$ cat src/rtl/arith_pkg.sv
// rtl/arith_pkg.sv - shared widths, divider FSM encoding and divide-by-zero constant
package arith_pkg;

  localparam int DIV_WIDTH = 8;

  typedef enum logic [1:0] {
    ST_IDLE = 2'd0,
    ST_RUN  = 2'd1,
    ST_FIN  = 2'd2
  } div_state_t;

  localparam logic [DIV_WIDTH-1:0] DBZ_QUOTIENT = {DIV_WIDTH{1'b1}};

endpackage

$ cat src/rtl/ripple_adder8.sv
// rtl/ripple_adder8.sv - ripple-carry adder, 8 bits by default
module ripple_adder8 #(
  parameter int W = 8
) (
  input  logic [W-1:0] i_a,
  input  logic [W-1:0] i_b,
  input  logic         i_cin,
  output logic [W-1:0] o_sum,
  output logic         o_cout
);

  logic [W:0] w_c;

  assign w_c[0] = i_cin;

  for (genvar k = 0; k < W; k++) begin : g_fa
    assign o_sum[k]  = i_a[k] ^ i_b[k] ^ w_c[k];
    assign w_c[k+1]  = (i_a[k] & i_b[k]) | (w_c[k] & (i_a[k] ^ i_b[k]));
  end

  assign o_cout = w_c[W];

endmodule

$ cat src/rtl/divider_int8_seq.sv
// rtl/divider_int8_seq.sv - sequential restoring unsigned divider, one quotient bit per clock
module divider_int8_seq
  import arith_pkg::*;
#(
  parameter int WIDTH = DIV_WIDTH
) (
  input  logic             i_clk,
  input  logic             i_rst_n,
  input  logic             i_start,
  input  logic [WIDTH-1:0] i_a,
  input  logic [WIDTH-1:0] i_b,
  output logic             o_busy,
  output logic             o_done,
  output logic [WIDTH-1:0] o_q,
  output logic [WIDTH-1:0] o_r,
  output logic             o_div_by_zero
);

  localparam int CW = (WIDTH > 1) ? $clog2(WIDTH) : 1;

  div_state_t       r_state, w_state_nxt;
  logic [WIDTH-1:0] r_a, r_b, r_rem, r_dvd, r_quo, r_q, r_r;
  logic [CW-1:0]    r_cnt;
  logic             r_busy, r_done, r_dbz;

  logic [WIDTH:0]   w_shift;
  logic [WIDTH-1:0] w_sum, w_rem_nxt;
  logic             w_cout, w_nb;

  // The stored remainder is always below b, so only the shifted trial value needs the extra bit.
  assign w_shift   = {r_rem, r_dvd[WIDTH-1]};
  assign w_nb      = w_shift[WIDTH] | w_cout;
  assign w_rem_nxt = w_nb ? w_sum : w_shift[WIDTH-1:0];

  ripple_adder8 #(.W(WIDTH)) u_sub (
    .i_a    (w_shift[WIDTH-1:0]),
    .i_b    (~r_b),
    .i_cin  (1'b1),
    .o_sum  (w_sum),
    .o_cout (w_cout)
  );

  always_ff @(posedge i_clk or negedge i_rst_n) begin
    if (!i_rst_n) r_state <= ST_IDLE;
    else          r_state <= w_state_nxt;
  end

  always_comb begin
    w_state_nxt = r_state;
    case (r_state)
      ST_IDLE: if (i_start) w_state_nxt = (i_b == '0) ? ST_FIN : ST_RUN;
      ST_RUN:  if (r_cnt == '0) w_state_nxt = ST_FIN;
      ST_FIN:  w_state_nxt = ST_IDLE;
      default: w_state_nxt = ST_IDLE;
    endcase
  end

  always_ff @(posedge i_clk or negedge i_rst_n) begin
    if (!i_rst_n) begin
      r_a    <= '0;
      r_b    <= '0;
      r_rem  <= '0;
      r_dvd  <= '0;
      r_quo  <= '0;
      r_q    <= '0;
      r_r    <= '0;
      r_cnt  <= '0;
      r_busy <= 1'b0;
      r_done <= 1'b0;
      r_dbz  <= 1'b0;
    end else begin
      r_done <= 1'b0;
      case (r_state)
        ST_IDLE: begin
          if (i_start) begin
            r_a    <= i_a;
            r_b    <= i_b;
            r_q    <= '0;
            r_r    <= '0;
            r_dbz  <= 1'b0;
            r_rem  <= '0;
            r_dvd  <= i_a;
            r_quo  <= '0;
            r_cnt  <= CW'(WIDTH - 1);
            r_busy <= 1'b1;
          end
        end
        ST_RUN: begin
          r_rem <= w_rem_nxt;
          r_dvd <= {r_dvd[WIDTH-2:0], 1'b0};
          r_quo <= {r_quo[WIDTH-2:0], w_nb};
          if (r_cnt != '0) r_cnt <= r_cnt - 1'b1;
        end
        ST_FIN: begin
          r_busy <= 1'b0;
          r_done <= 1'b1;
          if (r_b == '0) begin
            r_q   <= DBZ_QUOTIENT;
            r_r   <= r_a;
            r_dbz <= 1'b1;
          end else begin
            r_q <= r_quo;
            r_r <= r_rem;
          end
        end
        default: ;
      endcase
    end
  end

  assign o_busy        = r_busy;
  assign o_done        = r_done;
  assign o_q           = r_q;
  assign o_r           = r_r;
  assign o_div_by_zero = r_dbz;

endmodule

$ cat config.mk
export PLATFORM = ihp-sg13g2
export DESIGN_NAME = divider_int8_seq
export DESIGN_NICKNAME = d
export VERILOG_FILES = /design/src/rtl/arith_pkg.sv /design/src/rtl/ripple_adder8.sv /design/src/rtl/divider_int8_seq.sv
export SDC_FILE = /design/constraint.sdc
export NUM_CORES = 1
export LEC_CHECK = 0
export BUFFER_PORTS_ARGS = -buffer_cell sg13g2_buf_2
export CORE_MARGIN = 25
export CORE_UTILIZATION = 58
export CTS_CLUSTER_DIAMETER = 50
export CTS_CLUSTER_SIZE = 7
export DETAILED_ROUTE_END_ITERATION = 8
export GPL_TIMING_DRIVEN = 1
export PLACE_DENSITY = 0.89
export SLEW_MARGIN = 15
export SYNTH_ARGS = -nofsm -noshare
export SYNTH_HDL_FRONTEND = slang
export SYNTH_SLANG_ARGS = --single-unit
$ cat constraint.sdc
create_clock -name i_clk -period 1.5 [get_ports i_clk]
set_clock_uncertainty 0.15 [all_clocks]
set_input_delay 0 -clock i_clk [delete_from_list [all_inputs] [get_ports i_clk]]
set_output_delay 0 -clock i_clk [all_outputs]
set_load 0.01 [all_outputs]
$ cat ihp-sg13g2_excerpts/config.mk
# Excerpt of ihp-sg13g2/config.mk
# A value set with ?= is a default, which the design's own settings replace.
export DONT_USE_CELLS += \
sg13g2_lgcp_1 \
sg13g2_sighold \
sg13g2_slgcp_1 \
sg13g2_dfrbp_2
export IO_PLACER_V ?= Metal2
export IO_PLACER_H ?= Metal3
export CORE_MARGIN ?= 17.5
export PLACE_DENSITY ?= 0.65
export MIN_ROUTING_LAYER    ?= Metal2
export MAX_ROUTING_LAYER    ?= Metal5
$ cat ihp-sg13g2_excerpts/tech.lef
# Excerpt of ihp-sg13g2/lef/sg13g2_tech.lef
LAYER Metal2
  TYPE ROUTING ;
  DIRECTION VERTICAL ;
  PITCH 0.48 ;
  WIDTH 0.20 ;
END Metal2
LAYER Metal3
  TYPE ROUTING ;
  DIRECTION HORIZONTAL ;
  PITCH 0.42 ;
  WIDTH 0.20 ;
END Metal3
LAYER Metal4
  TYPE ROUTING ;
  DIRECTION VERTICAL ;
  PITCH 0.48 ;
  WIDTH 0.20 ;
END Metal4
LAYER Metal5
  TYPE ROUTING ;
  DIRECTION HORIZONTAL ;
  PITCH 0.42 ;
  WIDTH 0.20 ;
END Metal5
# Excerpt of ihp-sg13g2/lef/sg13g2_stdcell.lef
SITE CoreSite
  CLASS CORE ;
  SIZE 0.48 BY 3.78 ;
END CoreSite
$ cat ihp-sg13g2_excerpts/setRC.tcl
# Excerpt of ihp-sg13g2/setRC.tcl
# Resistance in kohm and capacitance in pF, per um of wire. Final timing uses extracted values instead.
set_layer_rc -layer Metal2 -resistance 2.53519E-03 -capacitance 1.69121E-04
set_layer_rc -layer Metal3 -resistance 1.54329E-03 -capacitance 1.82832E-04
set_layer_rc -layer Metal4 -resistance 6.31424E-04 -capacitance 1.66454E-04
set_layer_rc -layer Metal5 -resistance 6.84051E-04 -capacitance 8.57431E-05
set_wire_rc -signal -resistance 2.07259E-03 -capacitance 1.73072E-04
set_wire_rc -clock -resistance 2.48603E-03 -capacitance 1.44812E-04
$ cat ihp-sg13g2_excerpts/cells.lib
/* Parts of the Liberty data used for synthesis and timing (excerpt, values as in the source). It
   holds, for a selection of cell families, the type with the most total area after synthesis of run
   1. It also covers part of the worst setup path after synthesis of run 1. Some of that path's arcs
   have their delay table, in full. Everything else is left out. */
/* ihp-sg13g2/lib/sg13g2_stdcell_typ_1p20V_25C.lib */
library (sg13g2_stdcell_typ_1p20V_25C) {
  delay_model : table_lookup;
  capacitive_load_unit (1,pf);
  leakage_power_unit : "1pW";
  time_unit : "1ns";
  voltage_unit : "1V";
  nom_temperature : 25;
  nom_voltage : 1.2;
  operating_conditions (sg13g2_stdcell_typ_1p20V_25C) {
    process : 1;
    temperature : 25;
    voltage : 1.2;
  }
  lu_table_template (TIMING_DELAY_7x7ds1) {
    variable_1 : input_net_transition;
    variable_2 : total_output_net_capacitance;
  }
  cell (sg13g2_dfrbpq_1) {
    area : 48.9888;
    cell_leakage_power : 510.516;
    pin (Q) {
      direction : "output";
      function : "IQ";
      max_capacitance : 0.3;
    }
    pin (CLK) {
      direction : "input";
      capacitance : 0.00276968;
    }
    pin (D) {
      direction : "input";
      capacitance : 0.00141962;
    }
    pin (RESET_B) {
      direction : "input";
      capacitance : 0.00508666;
    }
    ff (IQ,IQN) {
      clear : "RESET_B'";
      clocked_on : "CLK";
      next_state : "D";
    }
  }
  cell (sg13g2_mux2_1) {
    area : 18.144;
    cell_leakage_power : 246.339;
    pin (X) {
      direction : "output";
      function : "(!S*A0)+(S*A1)";
      max_capacitance : 0.3;
    }
    pin (A0) {
      direction : "input";
      capacitance : 0.00278055;
    }
    pin (A1) {
      direction : "input";
      capacitance : 0.00288461;
    }
    pin (S) {
      direction : "input";
      capacitance : 0.00505031;
    }
  }
  cell (sg13g2_nand3_1) {
    area : 9.072;
    pin (Y) {
      direction : "output";
      function : "!(A*B*C)";
      max_capacitance : 0.3;
      timing () {
        related_pin : "A";
        timing_sense : negative_unate;
        timing_type : combinational;
        cell_rise (TIMING_DELAY_7x7ds1) {
          index_1 ("0.0186, 0.0966, 0.174, 0.3294, 0.6408, 1.263, 2.5074");
          index_2 ("0.001, 0.0234, 0.039, 0.0648, 0.108, 0.18, 0.3");
          values ( \
            "0.0256186, 0.0893872, 0.132626, 0.204086, 0.323584, 0.523091, 0.854981", \
            "0.0492942, 0.132368, 0.176997, 0.248766, 0.368561, 0.568178, 0.900278", \
            "0.0610425, 0.166523, 0.216295, 0.290763, 0.410918, 0.610094, 0.942383", \
            "0.0764684, 0.219743, 0.282208, 0.3685, 0.496372, 0.6983, 1.03041", \
            "0.093772, 0.296743, 0.380926, 0.493789, 0.64748, 0.868578, 1.20932", \
            "0.109851, 0.394886, 0.516224, 0.669968, 0.874703, 1.14801, 1.53438", \
            "0.116703, 0.512206, 0.685813, 0.909425, 1.19502, 1.56868, 2.06045" \
          );
        }
      }
    }
    pin (A) {
      direction : "input";
      capacitance : 0.00287977;
    }
    pin (B) {
      direction : "input";
      capacitance : 0.00300949;
    }
    pin (C) {
      direction : "input";
      capacitance : 0.00297917;
    }
  }
  cell (sg13g2_o21ai_1) {
    area : 9.072;
    cell_leakage_power : 126.64;
    pin (Y) {
      direction : "output";
      function : "!((A1+A2)*B1)";
      max_capacitance : 0.3;
    }
    pin (A1) {
      direction : "input";
      capacitance : 0.00337155;
    }
    pin (A2) {
      direction : "input";
      capacitance : 0.0033406;
    }
    pin (B1) {
      direction : "input";
      capacitance : 0.00320963;
    }
  }
  cell (sg13g2_or3_1) {
    area : 12.7008;
    pin (X) {
      direction : "output";
      function : "(A+B+C)";
      max_capacitance : 0.3;
      timing () {
        related_pin : "A";
        timing_sense : positive_unate;
        timing_type : combinational;
        cell_fall (TIMING_DELAY_7x7ds1) {
          index_1 ("0.0186, 0.0966, 0.174, 0.3294, 0.6408, 1.263, 2.5074");
          index_2 ("0.001, 0.0234, 0.039, 0.0648, 0.108, 0.18, 0.3");
          values ( \
            "0.132965, 0.207909, 0.245782, 0.305111, 0.401713, 0.561634, 0.828192", \
            "0.159973, 0.235072, 0.273302, 0.332383, 0.429097, 0.589222, 0.855583", \
            "0.178827, 0.255109, 0.293378, 0.352727, 0.449475, 0.60967, 0.876495", \
            "0.206622, 0.286128, 0.324857, 0.384753, 0.481679, 0.642128, 0.908467", \
            "0.24427, 0.330144, 0.37013, 0.430836, 0.528326, 0.689079, 0.955634", \
            "0.289258, 0.387902, 0.430569, 0.492616, 0.591322, 0.751431, 1.01868", \
            "0.342983, 0.462711, 0.511699, 0.57969, 0.682165, 0.843963, 1.11106" \
          );
        }
      }
    }
    pin (A) {
      direction : "input";
      capacitance : 0.00259423;
    }
    pin (B) {
      direction : "input";
      capacitance : 0.00252763;
    }
    pin (C) {
      direction : "input";
      capacitance : 0.00240308;
    }
  }
}
==> Word-level counts from Yosys, hierarchy flattened <==
Cells that the tools add are included.
{ "word_totals": {"ff_bits": 64, "inputBits": 19, "out_inout_bits": 19, "elab_cells": 96} }
{ "op_classes": {"add_sub_neg": 1, "n_eq_ne": 6, "mux": 23, "bitwise": 41, "n_reduce_logical": 13} }
{ "op_table": {"columns": ["cell", "n"], "rows": [
  ["one-hot mux 8 bit (2 select lines)", 5],
  ["2-to-1 mux 8 bit", 5],
  ["zero test 8 bit", 2],
  ["bitwise AND 1 bit", 15],
  ["bitwise XOR 1 bit", 15],
  ["OR 1 bit", 9],
  ["!= test 2 bit (second input constant)", 4],
  ["inverter 8 bit", 1],
  ["AND reduction 2 bit", 4],
  ["2-to-1 mux 2 bit", 3],
  ["2-to-1 mux 3 bit", 2],
  ["one-hot mux 3 bit (2 select lines)", 1],
  ["AND reduction 3 bit", 2],
  ["2-to-1 mux 1 bit", 4],
  ["one-hot mux 1 bit (2 select lines)", 2],
  ["one-hot mux 2 bit (2 select lines)", 1],
  ["nonzero test 2 bit", 2],
  ["zero test 3 bit", 1],
  ["nonzero test 3 bit", 1],
  ["subtractor 3 x 1 -> 3 bit (second input constant)", 1],
  ["equality test 2 x 1 -> 1 bit (second input constant)", 1],
  ["equality test 2 bit (second input constant)", 1],
  ["zero test 2 bit", 1],
  ["inverter 1 bit", 1]
]} }

==> Depth between registers and ports, before layout <==
Gate-level depths: netlist of run 1.
{ "depth": {"ltp_word": 20, "ltp_mapped": 8} }

==> Cells and area by module <==
Synthesis of run 1 repeated with hierarchy kept, for this count alone.
{ "unflattened": {"cells_unflattened": 329, "hier_area_um2": 5861.6} }
{ "by_module_without_submodules": {"columns": ["mod", "n_inst", "cells_each", "area_each_um2", "seq_area_each_um2"], "rows": [
  ["divider_int8_seq", 1, 259, 5125.1, 3135.3],
  ["ripple_adder8", 1, 70, 736.6, 0.0]
]} }

==> Worst setup path before layout of run 1 <==
No wires, ideal clock.
{ "synth_path": {"path_kind": "register -> register", "startpoint": "reg r_rem[4]", "endpoint": "reg r_rem[4]", "setup_time_ns": 0.120, "arrival_ns": 1.122, "setup_slack_ns": 0.108, "stages_incl_launch_ff": 9, "path_buffers": 1, "path_cell_list": "dfrbpq_1 -> nand2b_1 -> nand4_1 -> a21o_1 -> and4_1 -> buf_8 -> or3_1 -> or4_1 -> nand3_1"} }
{ "synth_via": {"elab_chain_cells": 10, "elab_cells_between_ends": 11, "cone_classes": "2 x mux; 9 x bitwise"} }
{ "synth_rtl": {"columns": ["element", "line_no", "rtl"], "rows": [
  ["from (decl)", "divider_int8_seq.sv:22", "logic [WIDTH-1:0] r_a, r_b, r_rem, r_dvd, r_quo, r_q, r_r;"],
  ["from (signal assigned)", "divider_int8_seq.sv:89", "r_rem <= w_rem_nxt;"],
  ["bitwise XOR 1 bit", "ripple_adder8.sv:18", "assign w_c[k+1] = (i_a[k] & i_b[k]) | (w_c[k] & (i_a[k] ^ i_b[k]));"],
  ["bitwise AND 1 bit", "ripple_adder8.sv:18", null],
  ["OR 1 bit (*)", "ripple_adder8.sv:18", null],
  ["bitwise AND 1 bit (*)", "ripple_adder8.sv:18", null],
  ["OR 1 bit (*)", "ripple_adder8.sv:18", null],
  ["bitwise AND 1 bit (*)", "ripple_adder8.sv:18", null],
  ["OR 1 bit (*)", "ripple_adder8.sv:18", null],
  ["OR 1 bit (*)", "divider_int8_seq.sv:32", "assign w_nb = w_shift[WIDTH] | w_cout;"],
  ["2-to-1 mux 8 bit (*)", "divider_int8_seq.sv:33", "assign w_rem_nxt = w_nb ? w_sum : w_shift[WIDTH-1:0];"],
  ["one-hot mux 8 bit (2 select lines) (*)", "divider_int8_seq.sv:73", "case (r_state)"]
]} }
Mark *: on every way between the ends. The rest lies on a longest branch, timed or not.
A chain may end at the register's enable or synchronous reset.

==> Worst setup path in the final report of run 1 <==
{ "layout_path": {"startpoint": "reg r_b[4]", "endpoint": "reg r_rem[2]"} }
{ "layout_via": {"elab_chain_cells": 13, "elab_cells_between_ends": 14, "cone_classes": "2 x mux; 12 x bitwise"} }
{ "layout_rtl": {"columns": ["element", "line_no", "rtl"], "rows": [
  ["from (decl)", "divider_int8_seq.sv:22", null],
  ["from (signal assigned)", "divider_int8_seq.sv:77", "r_b <= i_b;"],
  ["inverter 8 bit (*)", "divider_int8_seq.sv:37", ".i_b (~r_b),"],
  ["bitwise XOR 1 bit", "ripple_adder8.sv:18", null],
  ["bitwise AND 1 bit", "ripple_adder8.sv:18", null],
  ["OR 1 bit (*)", "ripple_adder8.sv:18", null],
  ["bitwise AND 1 bit (*)", "ripple_adder8.sv:18", null],
  ["OR 1 bit (*)", "ripple_adder8.sv:18", null],
  ["bitwise AND 1 bit (*)", "ripple_adder8.sv:18", null],
  ["OR 1 bit (*)", "ripple_adder8.sv:18", null],
  ["bitwise AND 1 bit (*)", "ripple_adder8.sv:18", null],
  ["OR 1 bit (*)", "ripple_adder8.sv:18", null],
  ["OR 1 bit (*)", "divider_int8_seq.sv:32", null],
  ["2-to-1 mux 8 bit (*)", "divider_int8_seq.sv:33", null],
  ["one-hot mux 8 bit (2 select lines) (*)", "divider_int8_seq.sv:73", null]
]} }
Marked as above.

==> Use of the excerpt's cells after synthesis of run 1 <==
{ "synth_cells_by_type": {"columns": ["cell_type", "n", "area_um2"], "rows": [
  ["dfrbpq_1", 64, 3135.3],
  ["mux2_1", 20, 362.9],
  ["o21ai_1", 33, 299.4],
  ["nand3_1", 6, 54.4],
  ["or3_1", 2, 25.4],
  ["types not in the excerpt (24)", 194, 1748.2],
  ["total", 319, 5625.6]
]} }

==> Worst setup path after synthesis of run 1, arc by arc <==
No wires, ideal clock.
{ "synth_launch": {"path_kind": "register -> register", "launch_clock_arrival_ns": 0.0000} }
{ "synth_arcs": {"columns": ["cell_type", "arc", "edge_in_out", "in_slew_ns", "load_pF", "cell_delay_ns"], "rows": [
  ["dfrbpq_1", "CLK to Q", "rise to rise", 0.0000, 0.0205, 0.2040],
  ["nand2b_1", "A_N to Y", "rise to rise", 0.0920, 0.0094, 0.1082],
  ["nand4_1", "C to Y", "rise to fall", 0.0552, 0.0058, 0.1295],
  ["a21o_1", "A2 to X", "fall to fall", 0.1055, 0.0053, 0.1468],
  ["and4_1", "A to X", "fall to fall", 0.0357, 0.0084, 0.0904],
  ["buf_8", "A to X", "fall to fall", 0.0402, 0.0177, 0.0792],
  ["or3_1", "A to X", "fall to fall", 0.0230, 0.0053, 0.1487],
  ["or4_1", "C to X", "fall to fall", 0.0421, 0.0028, 0.1811],
  ["nand3_1", "A to Y", "fall to rise", 0.0419, 0.0014, 0.0340]
]} }
{ "synth_capture": {"arrival_ns": 1.1220, "required_ns": 1.2300, "setup_slack_ns": 0.1080} }

==> impl_metrics.yaml, run 1 <==
worst_setup_path:
  cpPeakStageDelay_ns: 0.27
  arrival_ns: 1.76
  worst_setup_path_end_kind: "flop"
  critPathKind: "flop to flop"
  crit_chain: "nand2b_2 -> buf_1 -> nand3_1 -> nand3_1 -> nor3_2 -> buf_8 -> nor4_2 -> xnor2_1 -> o21ai_1"
  cp.required_ns: 1.53
  cp_common_cell: "nand3_1"
  cp_max_fo: 5
  cp_slowest_cell: "dfrbpq_1"
  startpoint_type: "flop"
detailed_routing:
  dr.first_iter.drc_count: 392
  drcViolationCount: 0
  firstDrtPassIters: 5
  drt_wl_total_mm: 13.6
  via_count: 3037
  post_drt_wl_per_cell_um: 31.3
  final_antenna_net_count: 0
  routed_via_density: 6.98
  route.metal4.wl_mm: 2.09
  dr_wl_metal3_mm: 4.70
  wl_metal2_mm: 6.68
timing:
  setup_viol: 9
  finalWorstSetupSlack_ns: -0.229
  fmax_ghz: 0.578
  rsz0062_at_grt: "true"
  min_period_over_period: 1.15
  maxSlewHeadroom: 0.825
  hold_violations: 0
  slew_viol_final: 0
  fanout_violations: 1
  holdWs_ns: 0.0825
  layout_min_cycle_time_ns: 1.73
  worst_slew_pin_slew_ns: 0.439
floorplanning:
  fp.dieArea_mm2: 0.0220
  rows: 25
  nWellTaps: 0
  io_pins: 38
  initial_core_util: 0.608
  fp.dieW_um: 148
  die-height_um: 148
  core_area_mm2: 0.00925
placed_design:
  port_buffers: 37
  dpl.hpwl_mm: 8.40
  place_congestion: 0.488
  placedCellCount: 385
synth:
  syn_area_mm2: 0.00563
  yosys-top-cells-area: "dfrbpq_1 56%, mux2_1 6.5%, o21ai_1 5.3%, nand2_1 5.0%, a22oi_1 4.2%"
  synth_seq_area_share: 0.557
  synth_top_area_share: 0.557
  yosys_most_used_dff: "dfrbpq_1"
  synth_cells: 319
  synth.distinct_cells: 29
  avgSynthCellArea_um2: 17.6
  mappedNetlistNets: 338
  yosysWarnings: 1
  ys_ff_latch: 64
  synth_top_area_cell: "dfrbpq_1"
cts:
  cts-root-buf: "buf_4"
  cts_tree: "done"
  h-tree-depth: 4
  numCtsBuffers: 17
  clock_tree.buffer_depth: 2
  path_clk_slew_ns: 0.03
  cts_num_sinks: 64
  clock_latency_ns: 0.33
cells_and_area:
  final_util: 0.769
  drive_gt1_frac: 0.193
  stdcell_count: 435
  areaGrowthSynthToFinish_pct: 26.4
  nets: 456
  mostFrequentLayoutCells: "57 x dfrbpq_1, 53 x buf_1, 39 x nand2_1, 39 x buf_2, 33 x o21ai_1"
  antenna_cells: 0
  final_common_cell: "dfrbpq_1"
pwr:
  switching_power_uw: 2210
  pwr_density_cell_mw_per_mm2: 1020
  intPower_uw: 5060
  ir_worst_vdd_uv: 8930
  switching_share: 0.304
  pwr-share-comb: 0.340
  p_leak_uw: 0.201
  clkPwrFrac: 0.174
  p_seq_frac: 0.486
run_status:
  status: "finished, violations left"
  violations: "max-fanout violations, negative setup slack"
grt:
  first_global_vias: 2834
  track_usage: 0.0781
  grt_max_degree: 17
  grt_antenna_before_repair: 0
  globalRouteOverflowTotal: 0
  grt_pass1_wl_mm: 19.1
run:
  maxCapViolations: 0
hold_path:
  hold_path.class: "input pin to flop"
-- flip-flops by register name, indices dropped and copies added, names as in the netlist --
name           flops
r_b                8
o_q                8
r_quo              8
r_dvd              8
r_cnt              3
r_a                8
o_busy             1
r_rem              8
o_r                8
o_div_by_zero      1
o_done             1
r_state            2
-- final cells by class --
| type | instances | area (µm²) |
|---|---|---|
| clock buffer | 17 | 392 |
| fill | 328 | 2140 |
| inverter | 27 | 147 |
| multi-input combinational | 212 | 2290 |
| sequential | 64 | 3150 |
| timing repair buffer | 115 | 1130 |
-- critical path, delay by kind of cell, from the launching register on --
kind / cells / cell delay, ns
simple gates: 5 / 0.63
flops: 1 / 0.27
buf+inv: 2 / 0.24
compound gates: 1 / 0.14
xor+xnor: 1 / 0.13
-- metrics by stage --
| stage | power, µW | area [µm²] | setup TNS (ns) | setup slack [ns] |
|---|---|---|---|---|
| floorplan | 4870 | 5630 | 0 | 0.108 |
| global placement | 5330 | 6210 | 0 | 0.0746 |
| detailed placement | 5460 | 6210 | -0.0335 | -0.0220 |
| CTS | 6790 | 6920 | 0 | 0.000169 |
| global route | 7560 | 7110 | -1.46 | -0.240 |
| finish | 7270 | 7110 | -1.08 | -0.229 |
-- power by group through the flow --
| stage | combinational, µW | sequential (µW) | clock (µW) |
|---|---|---|---|
| 6_report | 2470 | 3530 | 1260 |
| 5_1_grt | 2640 | 3580 | 1340 |
| 4_1_cts | 2070 | 3470 | 1250 |
| 3_5_place_dp | 1960 | 3500 | 0 |
| 3_3_place_gp | 1870 | 3460 | 0 |
| 2_1_floorplan | 1450 | 3420 | 0 |
-- synth_stat cells, types with 2 or more instances --
cell type,instances
dfrbpq_1,64
nand2_1,39
o21ai_1,33
inv_1,27
a22oi_1,22
mux2_1,20
buf_1,15
a21oi_1,14
and2_1,11
nor2_1,11
nand2b_1,9
nor4_1,9
xnor2_1,8
nand3_1,6
a21o_1,5
nor2b_1,4
nand3b_1,3
nand4_1,3
xor2_1,3
nor3_1,2
nor3_2,2
or3_1,2
-- kinds of logic (layout without fill, tap and decap cells) --
logic type	after synthesis	in the layout	synth area share
mux	20	20	0.0645
flops	64	64	0.557
xor+xnor	11	11	0.0284
simple gates	106	106	0.168
compound gates	75	75	0.132
buf+inv	43	159	0.0497
-- routing by layer --
metal | up-vias | part of all wire | GRT usage
Metal5 | - | 0.010 | 0
Metal3 | 263 | 0.35 | 0.106
Metal1 | 1394 | - | -
Metal2 | 1358 | 0.49 | 0.210
Metal4 | 22 | 0.15 | 0.0105
-- worst paths after layout --
kind	from	endpoint	slack (ns)	cells after the start
hold reg to reg	o_q[7]	o_q[7]	0.13	2
hold / removal	i_a[6]	r_a[6]	0.08	3
min in group asynchronous	i_rst_n	r_dvd[7]	0.11	2
setup / recovery	r_b[4]	r_rem[2]	-0.23	9
max in group asynchronous	i_rst_n	o_done	0.53	4
setup reg to reg	r_b[4]	r_rem[2]	-0.23	9
-- repair_timing --
| item | CTS | global route |
|---|---|---|
| setup buffers | 1 | 14 |
| gates resized for setup | 3 | 17 |
| pin swaps | 1 | 11 |
| hold endpoints to repair | 44 | 0 |
| hold buffers | 18 | 0 |
| endpoints found under the setup margin | 6 | 11 |
Note: power is estimated with default switching activity, not from simulation.
==> inputs of run 2 (changes only) <==
--- a/config.mk
+++ b/config.mk
@@ -13,6 +13,7 @@
 export DETAILED_ROUTE_END_ITERATION = 8
 export GPL_TIMING_DRIVEN = 1
 export PLACE_DENSITY = 0.89
+export RECOVER_POWER = 50
 export SLEW_MARGIN = 15
 export SYNTH_ARGS = -nofsm -noshare
 export SYNTH_HDL_FRONTEND = slang
==> run 2 against run 1 <==
The run still ends with max-fanout violations, negative setup slack unresolved; fmax is 0.51% lower; hold slack barely moved; count of clock-buffer cells in the layout stayed put; clock power about the same; routed wire length hardly changed; die area unchanged.
==> impl_metrics.yaml, run 2 (synthesized netlist as in run 1, its figures left out) <==
detailed_routing:
  dr.first_iter.drc_count: 374
  drcViolationCount: 0
  drt_wl_total_mm: 13.6
  firstDrtPassIters: 4
  routed_via_density: 7.05
  post_drt_wl_per_cell_um: 31.3
  final_antenna_net_count: 0
  via_count: 3065
floorplanning:
  core_area_mm2: 0.00925
  initial_core_util: 0.608
  fp.dieW_um: 148
  io_pins: 38
  rows: 25
  fp.dieArea_mm2: 0.0220
  nWellTaps: 0
  die-height_um: 148
timing:
  setup_viol: 9
  maxSlewHeadroom: 0.823
  rsz0062_at_grt: "true"
  finalWorstSetupSlack_ns: -0.238
  fmax_ghz: 0.575
  min_period_over_period: 1.16
  hold_violations: 0
  slew_viol_final: 0
  worst_slew_pin_slew_ns: 0.445
  fanout_violations: 1
  layout_min_cycle_time_ns: 1.74
cells_and_area:
  final_util: 0.765
  nets: 456
  antenna_cells: 0
  areaGrowthSynthToFinish_pct: 25.8
  final_common_cell: "buf_1"
  fillers: 335
  mostFrequentLayoutCells: "73 x buf_1, 57 x dfrbpq_1, 39 x nand2_1, 33 x o21ai_1, 27 x inv_1"
  drive_gt1_frac: 0.147
worst_setup_path:
  cp_max_fo: 5
  crit_chain: "nand2b_2 -> buf_1 -> nand3_1 -> nand3_1 -> nor3_2 -> buf_8 -> nor4_2 -> xnor2_1 -> o21ai_1"
  critPathKind: "flop to flop"
  r2r_cells: 9
  cp_slowest_cell: "dfrbpq_1"
  cp.required_ns: 1.53
  cp_common_cell: "nand3_1"
  worst_setup_path_end_kind: "flop"
  crit_start: "r_b[4]"
  regToRegEndpoint: "r_rem[2]"
  arrival_ns: 1.77
  cpPeakStageDelay_ns: 0.28
  worst_r2r_startpoint: "r_b[4]"
  startpoint_type: "flop"
  rrSetupSlack_ns: -0.24
pwr:
  intPower_uw: 5040
  pwr_density_cell_mw_per_mm2: 1030
  clkPwrFrac: 0.173
  p_total_uw: 7270
  switching_share: 0.307
  pwr-share-comb: 0.340
  p_seq_frac: 0.487
  p_leak_uw: 0.200
  ir_worst_vdd_uv: 8940
  switching_power_uw: 2230
placed_design:
  port_buffers: 37
  place_congestion: 0.488
  dpl.hpwl_mm: 8.40
run_status:
  violations: "max-fanout violations, negative setup slack"
  status: "finished, violations left"
grt:
  globalRouteOverflowTotal: 0
  grt_max_degree: 17
  grt_antenna_before_repair: 0
  grt_pass1_wl_mm: 19.1
  track_usage: 0.0781
  first_global_vias: 2834
run:
  maxCapViolations: 0
cts:
  h-tree-depth: 4
  clock_latency_ns: 0.33
  path_clk_slew_ns: 0.03
  cts_num_sinks: 64
  cts_tree: "done"
  cts-root-buf: "buf_4"
  numCtsBuffers: 17
  clock_tree.buffer_depth: 2
hold_path:
  hold_path.class: "input pin to flop"
  min_path_cells: 4
  min_to: "r_b[5]"
  min_from: "i_b[5]"
==> run 2: cell count changes in the layout (fill, tap and decap cells not counted) <==
cell | before | now
buf_1 | 53 | 73
buf_2 | 39 | 19
==> run 2: power by group through the flow <==
stage	combinational, µW	clock (µW)	sequential (µW)
2_1_floorplan	1450	0	3420
3_3_place_gp	1870	0	3460
3_5_place_dp	1960	0	3500
4_1_cts	2070	1250	3470
5_1_grt	2630	1340	3580
6_report	2470	1260	3540
==> run 2: repair_timing <==
action | CTS | global route
hold buffers | 18 | 0
hold endpoints to repair | 44 | 0
gates resized for setup | 3 | 17
setup buffers | 1 | 14
setup endpoints to repair | 6 | 11
gates cloned | 0 | 0
pin swaps | 1 | 11
==> run 2: per-stage QoR <==
stage	worst slack [ns]	hold slack [ns]	cells	instance area, µm²	TNS (ns)
CTS	0.000169	0.0679	421	6920	0
floorplan	0.108	-0.0544	319	5630	0
global route	-0.240	0.0760	435	7080	-1.46
finish	-0.238	0.0826	435	7080	-1.15
global placement	0.0746	0.0204	385	6210	0
detailed placement	-0.0220	0.0272	385	6210	-0.0335
==> run 2: layout make-up <==
class                   count  area (µm²)  share of cell area
clock buffers              17         392              0.0554
inverters                  27         147              0.0208
multi-input cells         212        2290               0.324
flip-flops and latches     64        3150               0.445
repair buffers            115        1100               0.155
==> run 2: per-layer routing <==
layer	share of wire	wire [µm]	track usage	vias up
Metal4	0.14	1930	0.0105	10
Metal2	0.50	6850	0.210	1401
Metal5	0.0052	71	0	-
Metal1	-	-	-	1393
Metal3	0.35	4770	0.106	261
==> run 2: worst max-delay path, delay by kind of cell (launching register included) <==
family | cells | cell delay [ns]
flip-flops | 1 | 0.28
AO/OA/AOI/OAI | 1 | 0.14
XOR/XNOR | 1 | 0.13
AND/OR/NAND/NOR | 5 | 0.64
buffers and inverters | 2 | 0.25
==> run 2: how the worst max path moves through the flow <==
stage	to	slack [ns]	cells past startpoint
final	r_rem[2]	-0.24	9
after global routing	r_rem[2]	-0.24	9
after CTS	r_rem[5]	0.0002	7
after detailed placement	r_rem[2]	-0.02	7
after global placement	r_rem[5]	0.07	7
after floorplan	r_rem[4]	0.11	8
==> inputs of run 3 (changes only) <==
--- a/config.mk
+++ b/config.mk
@@ -12,7 +12,7 @@
 export CTS_CLUSTER_SIZE = 7
 export DETAILED_ROUTE_END_ITERATION = 8
 export GPL_TIMING_DRIVEN = 1
-export PLACE_DENSITY = 0.89
+export PLACE_DENSITY_LB_ADDON = 0.15
 export RECOVER_POWER = 50
 export SLEW_MARGIN = 15
 export SYNTH_ARGS = -nofsm -noshare
==> run 3 against run 2 <==
The run still ends with max-fanout violations, negative setup slack unresolved; via count fell by 14%; sequential share of layout area increased by 0.44 points; register-to-register slack better by 0.23 ns; critical path depth is 2 lower; clock power about the same; global-route usage down 0.68 points; setup slack gained 0.23 ns; combinational power decreased by 15%; die area unchanged; final cell count is 0.23% lower; largest cell class unchanged.
==> impl_metrics.yaml, run 3 (synthesized netlist as in run 1, its figures left out) <==
run_status:
  status: "finished, violations left"
  violations: "max-fanout violations, negative setup slack"
cells_and_area:
  nets: 455
  stdcell_count: 434
  final_util: 0.755
  mostFrequentLayoutCells: "70 x buf_1, 61 x dfrbpq_1, 39 x nand2_1, 33 x o21ai_1, 27 x inv_1"
  final_common_cell: "buf_1"
  fin_area_mm2: 0.00699
  fillers: 409
  antenna_cells: 0
  areaGrowthSynthToFinish_pct: 24.3
  drive_gt1_frac: 0.108
worst_setup_path:
  worst_setup_path_end_kind: "flop"
  critPathKind: "flop to flop"
  cp.required_ns: 1.56
  startpoint_type: "flop"
  arrival_ns: 1.56
  cp_max_fo: 6
pwr:
  p_total_uw: 6830
  intPower_uw: 4970
  p_leak_uw: 0.190
  pwr_density_cell_mw_per_mm2: 976
  switching_power_uw: 1850
  switching_share: 0.271
  clkPwrFrac: 0.183
  ir_worst_vdd_uv: 6030
  pwr-share-comb: 0.308
  p_seq_frac: 0.508
grt:
  grt_max_degree: 17
  track_usage: 0.0713
  first_global_vias: 2729
  use_metal3: 0.106
  grt_antenna_before_repair: 0
  top_usage_layer: "Metal2"
  metal2_usage: 0.188
  grt_pass1_wl_mm: 17.5
  globalRouteOverflowTotal: 0
  metal4_usage: 0
timing:
  fmax_ghz: 0.664
  layout_min_cycle_time_ns: 1.51
  maxSlewHeadroom: 0.905
  slew_viol_final: 0
  min_period_over_period: 1.00
  fanout_violations: 1
  rsz0062_at_grt: "true"
  worst_slew_pin_slew_ns: 0.237
  hold_violations: 0
  setup_viol: 1
  finalWorstSetupSlack_ns: -0.00664
cts:
  clock_latency_ns: 0.33
  cts-root-buf: "buf_4"
  cts_tree: "done"
  numCtsBuffers: 17
  cts_num_sinks: 64
  clock_tree.buffer_depth: 2
  h-tree-depth: 4
  path_clk_slew_ns: 0.03
detailed_routing:
  via_count: 2621
  drt_wl_total_mm: 11.0
  final_antenna_net_count: 0
  routed_via_density: 6.04
  dr.first_iter.drc_count: 202
  post_drt_wl_per_cell_um: 25.4
  firstDrtPassIters: 4
  drcViolationCount: 0
floorplanning:
  fp.dieArea_mm2: 0.0220
  io_pins: 38
  rows: 25
  nWellTaps: 0
  core_area_mm2: 0.00925
  die-height_um: 148
  fp.dieW_um: 148
  initial_core_util: 0.608
placed_design:
  dpl.hpwl_mm: 8.28
  port_buffers: 37
  place_area_mm2: 0.00621
  placedCellCount: 388
  place_congestion: 0.480
hold_path:
  hold_path.class: "input pin to flop"
run:
  maxCapViolations: 0
[run 3: area by class of cell]
type / count / area (µm²) / share of cell area
repair buffers: 114 / 1100 / 0.158
clock buffers: 17 / 392 / 0.0561
inverters: 27 / 147 / 0.0210
multi-input cells: 212 / 2210 / 0.316
flip-flops and latches: 64 / 3140 / 0.449
[run 3: critical path: stages (launching register included)]
cell and delay, ns:
dfrbpq_1 0.23, nand2b_1 0.12, nand4_1 0.16, a21o_1 0.16
and4_2 0.12, nor4_1 0.21, xnor2_1 0.15, o21ai_1 0.07
[run 3: what timing repair did]
| item | CTS | global route |
|---|---|---|
| endpoints found under the setup margin | 4 | 12 |
| pin swaps | 1 | 6 |
| setup buffers | 1 | 7 |
| hold buffers | 21 | 0 |
| endpoints found under the hold margin | 47 | 0 |
| gates resized for setup | 0 | 6 |
[run 3: final timing paths]
| kind | from | end | slack (ns) | depth (start not counted) |
|---|---|---|---|---|
| min in group asynchronous | i_rst_n | o_r[1] | 0.29 | 3 |
| worst min register to register | o_q[0] | o_q[0] | 0.13 | 2 |
| worst max register to register | r_rem[1] | r_rem[0] | -0.007 | 7 |
| worst min-delay path | i_b[5] | r_b[5] | 0.07 | 4 |
| max in group asynchronous | i_rst_n | r_cnt[1] | 0.59 | 4 |
| worst max-delay path | r_rem[1] | r_rem[0] | -0.007 | 7 |
[run 3: per-stage QoR]
step	setup TNS [ns]	hold slack (ns)	setup slack, ns
after floorplan	0	-0.0544	0.108
after global placement	0	0.0240	0.0515
after detailed placement	0	0.0237	0.00860
after CTS	0	0.0550	0.0000964
after global routing	-0.189	0.0517	-0.0527
final	-0.00664	0.0710	-0.00664
[run 3: metal layers]
metal | vias to the layer above | wire (µm) | part of all wire
Metal1 | 1385 | - | -
Metal2 | 1169 | 6280 | 0.57
Metal3 | 64 | 4410 | 0.40
Metal4 | 3 | 280 | 0.025
Metal5 | - | 33 | 0.0030
[run 3: power by group through the flow]
stage / combinational, µW / sequential [µW] / clock, µW
after CTS: 2040 / 3460 / 1270
after global placement: 1920 / 3460 / 0
after detailed placement: 1950 / 3480 / 0
after floorplan: 1450 / 3420 / 0
after global routing: 2320 / 3530 / 1350
final: 2100 / 3470 / 1250
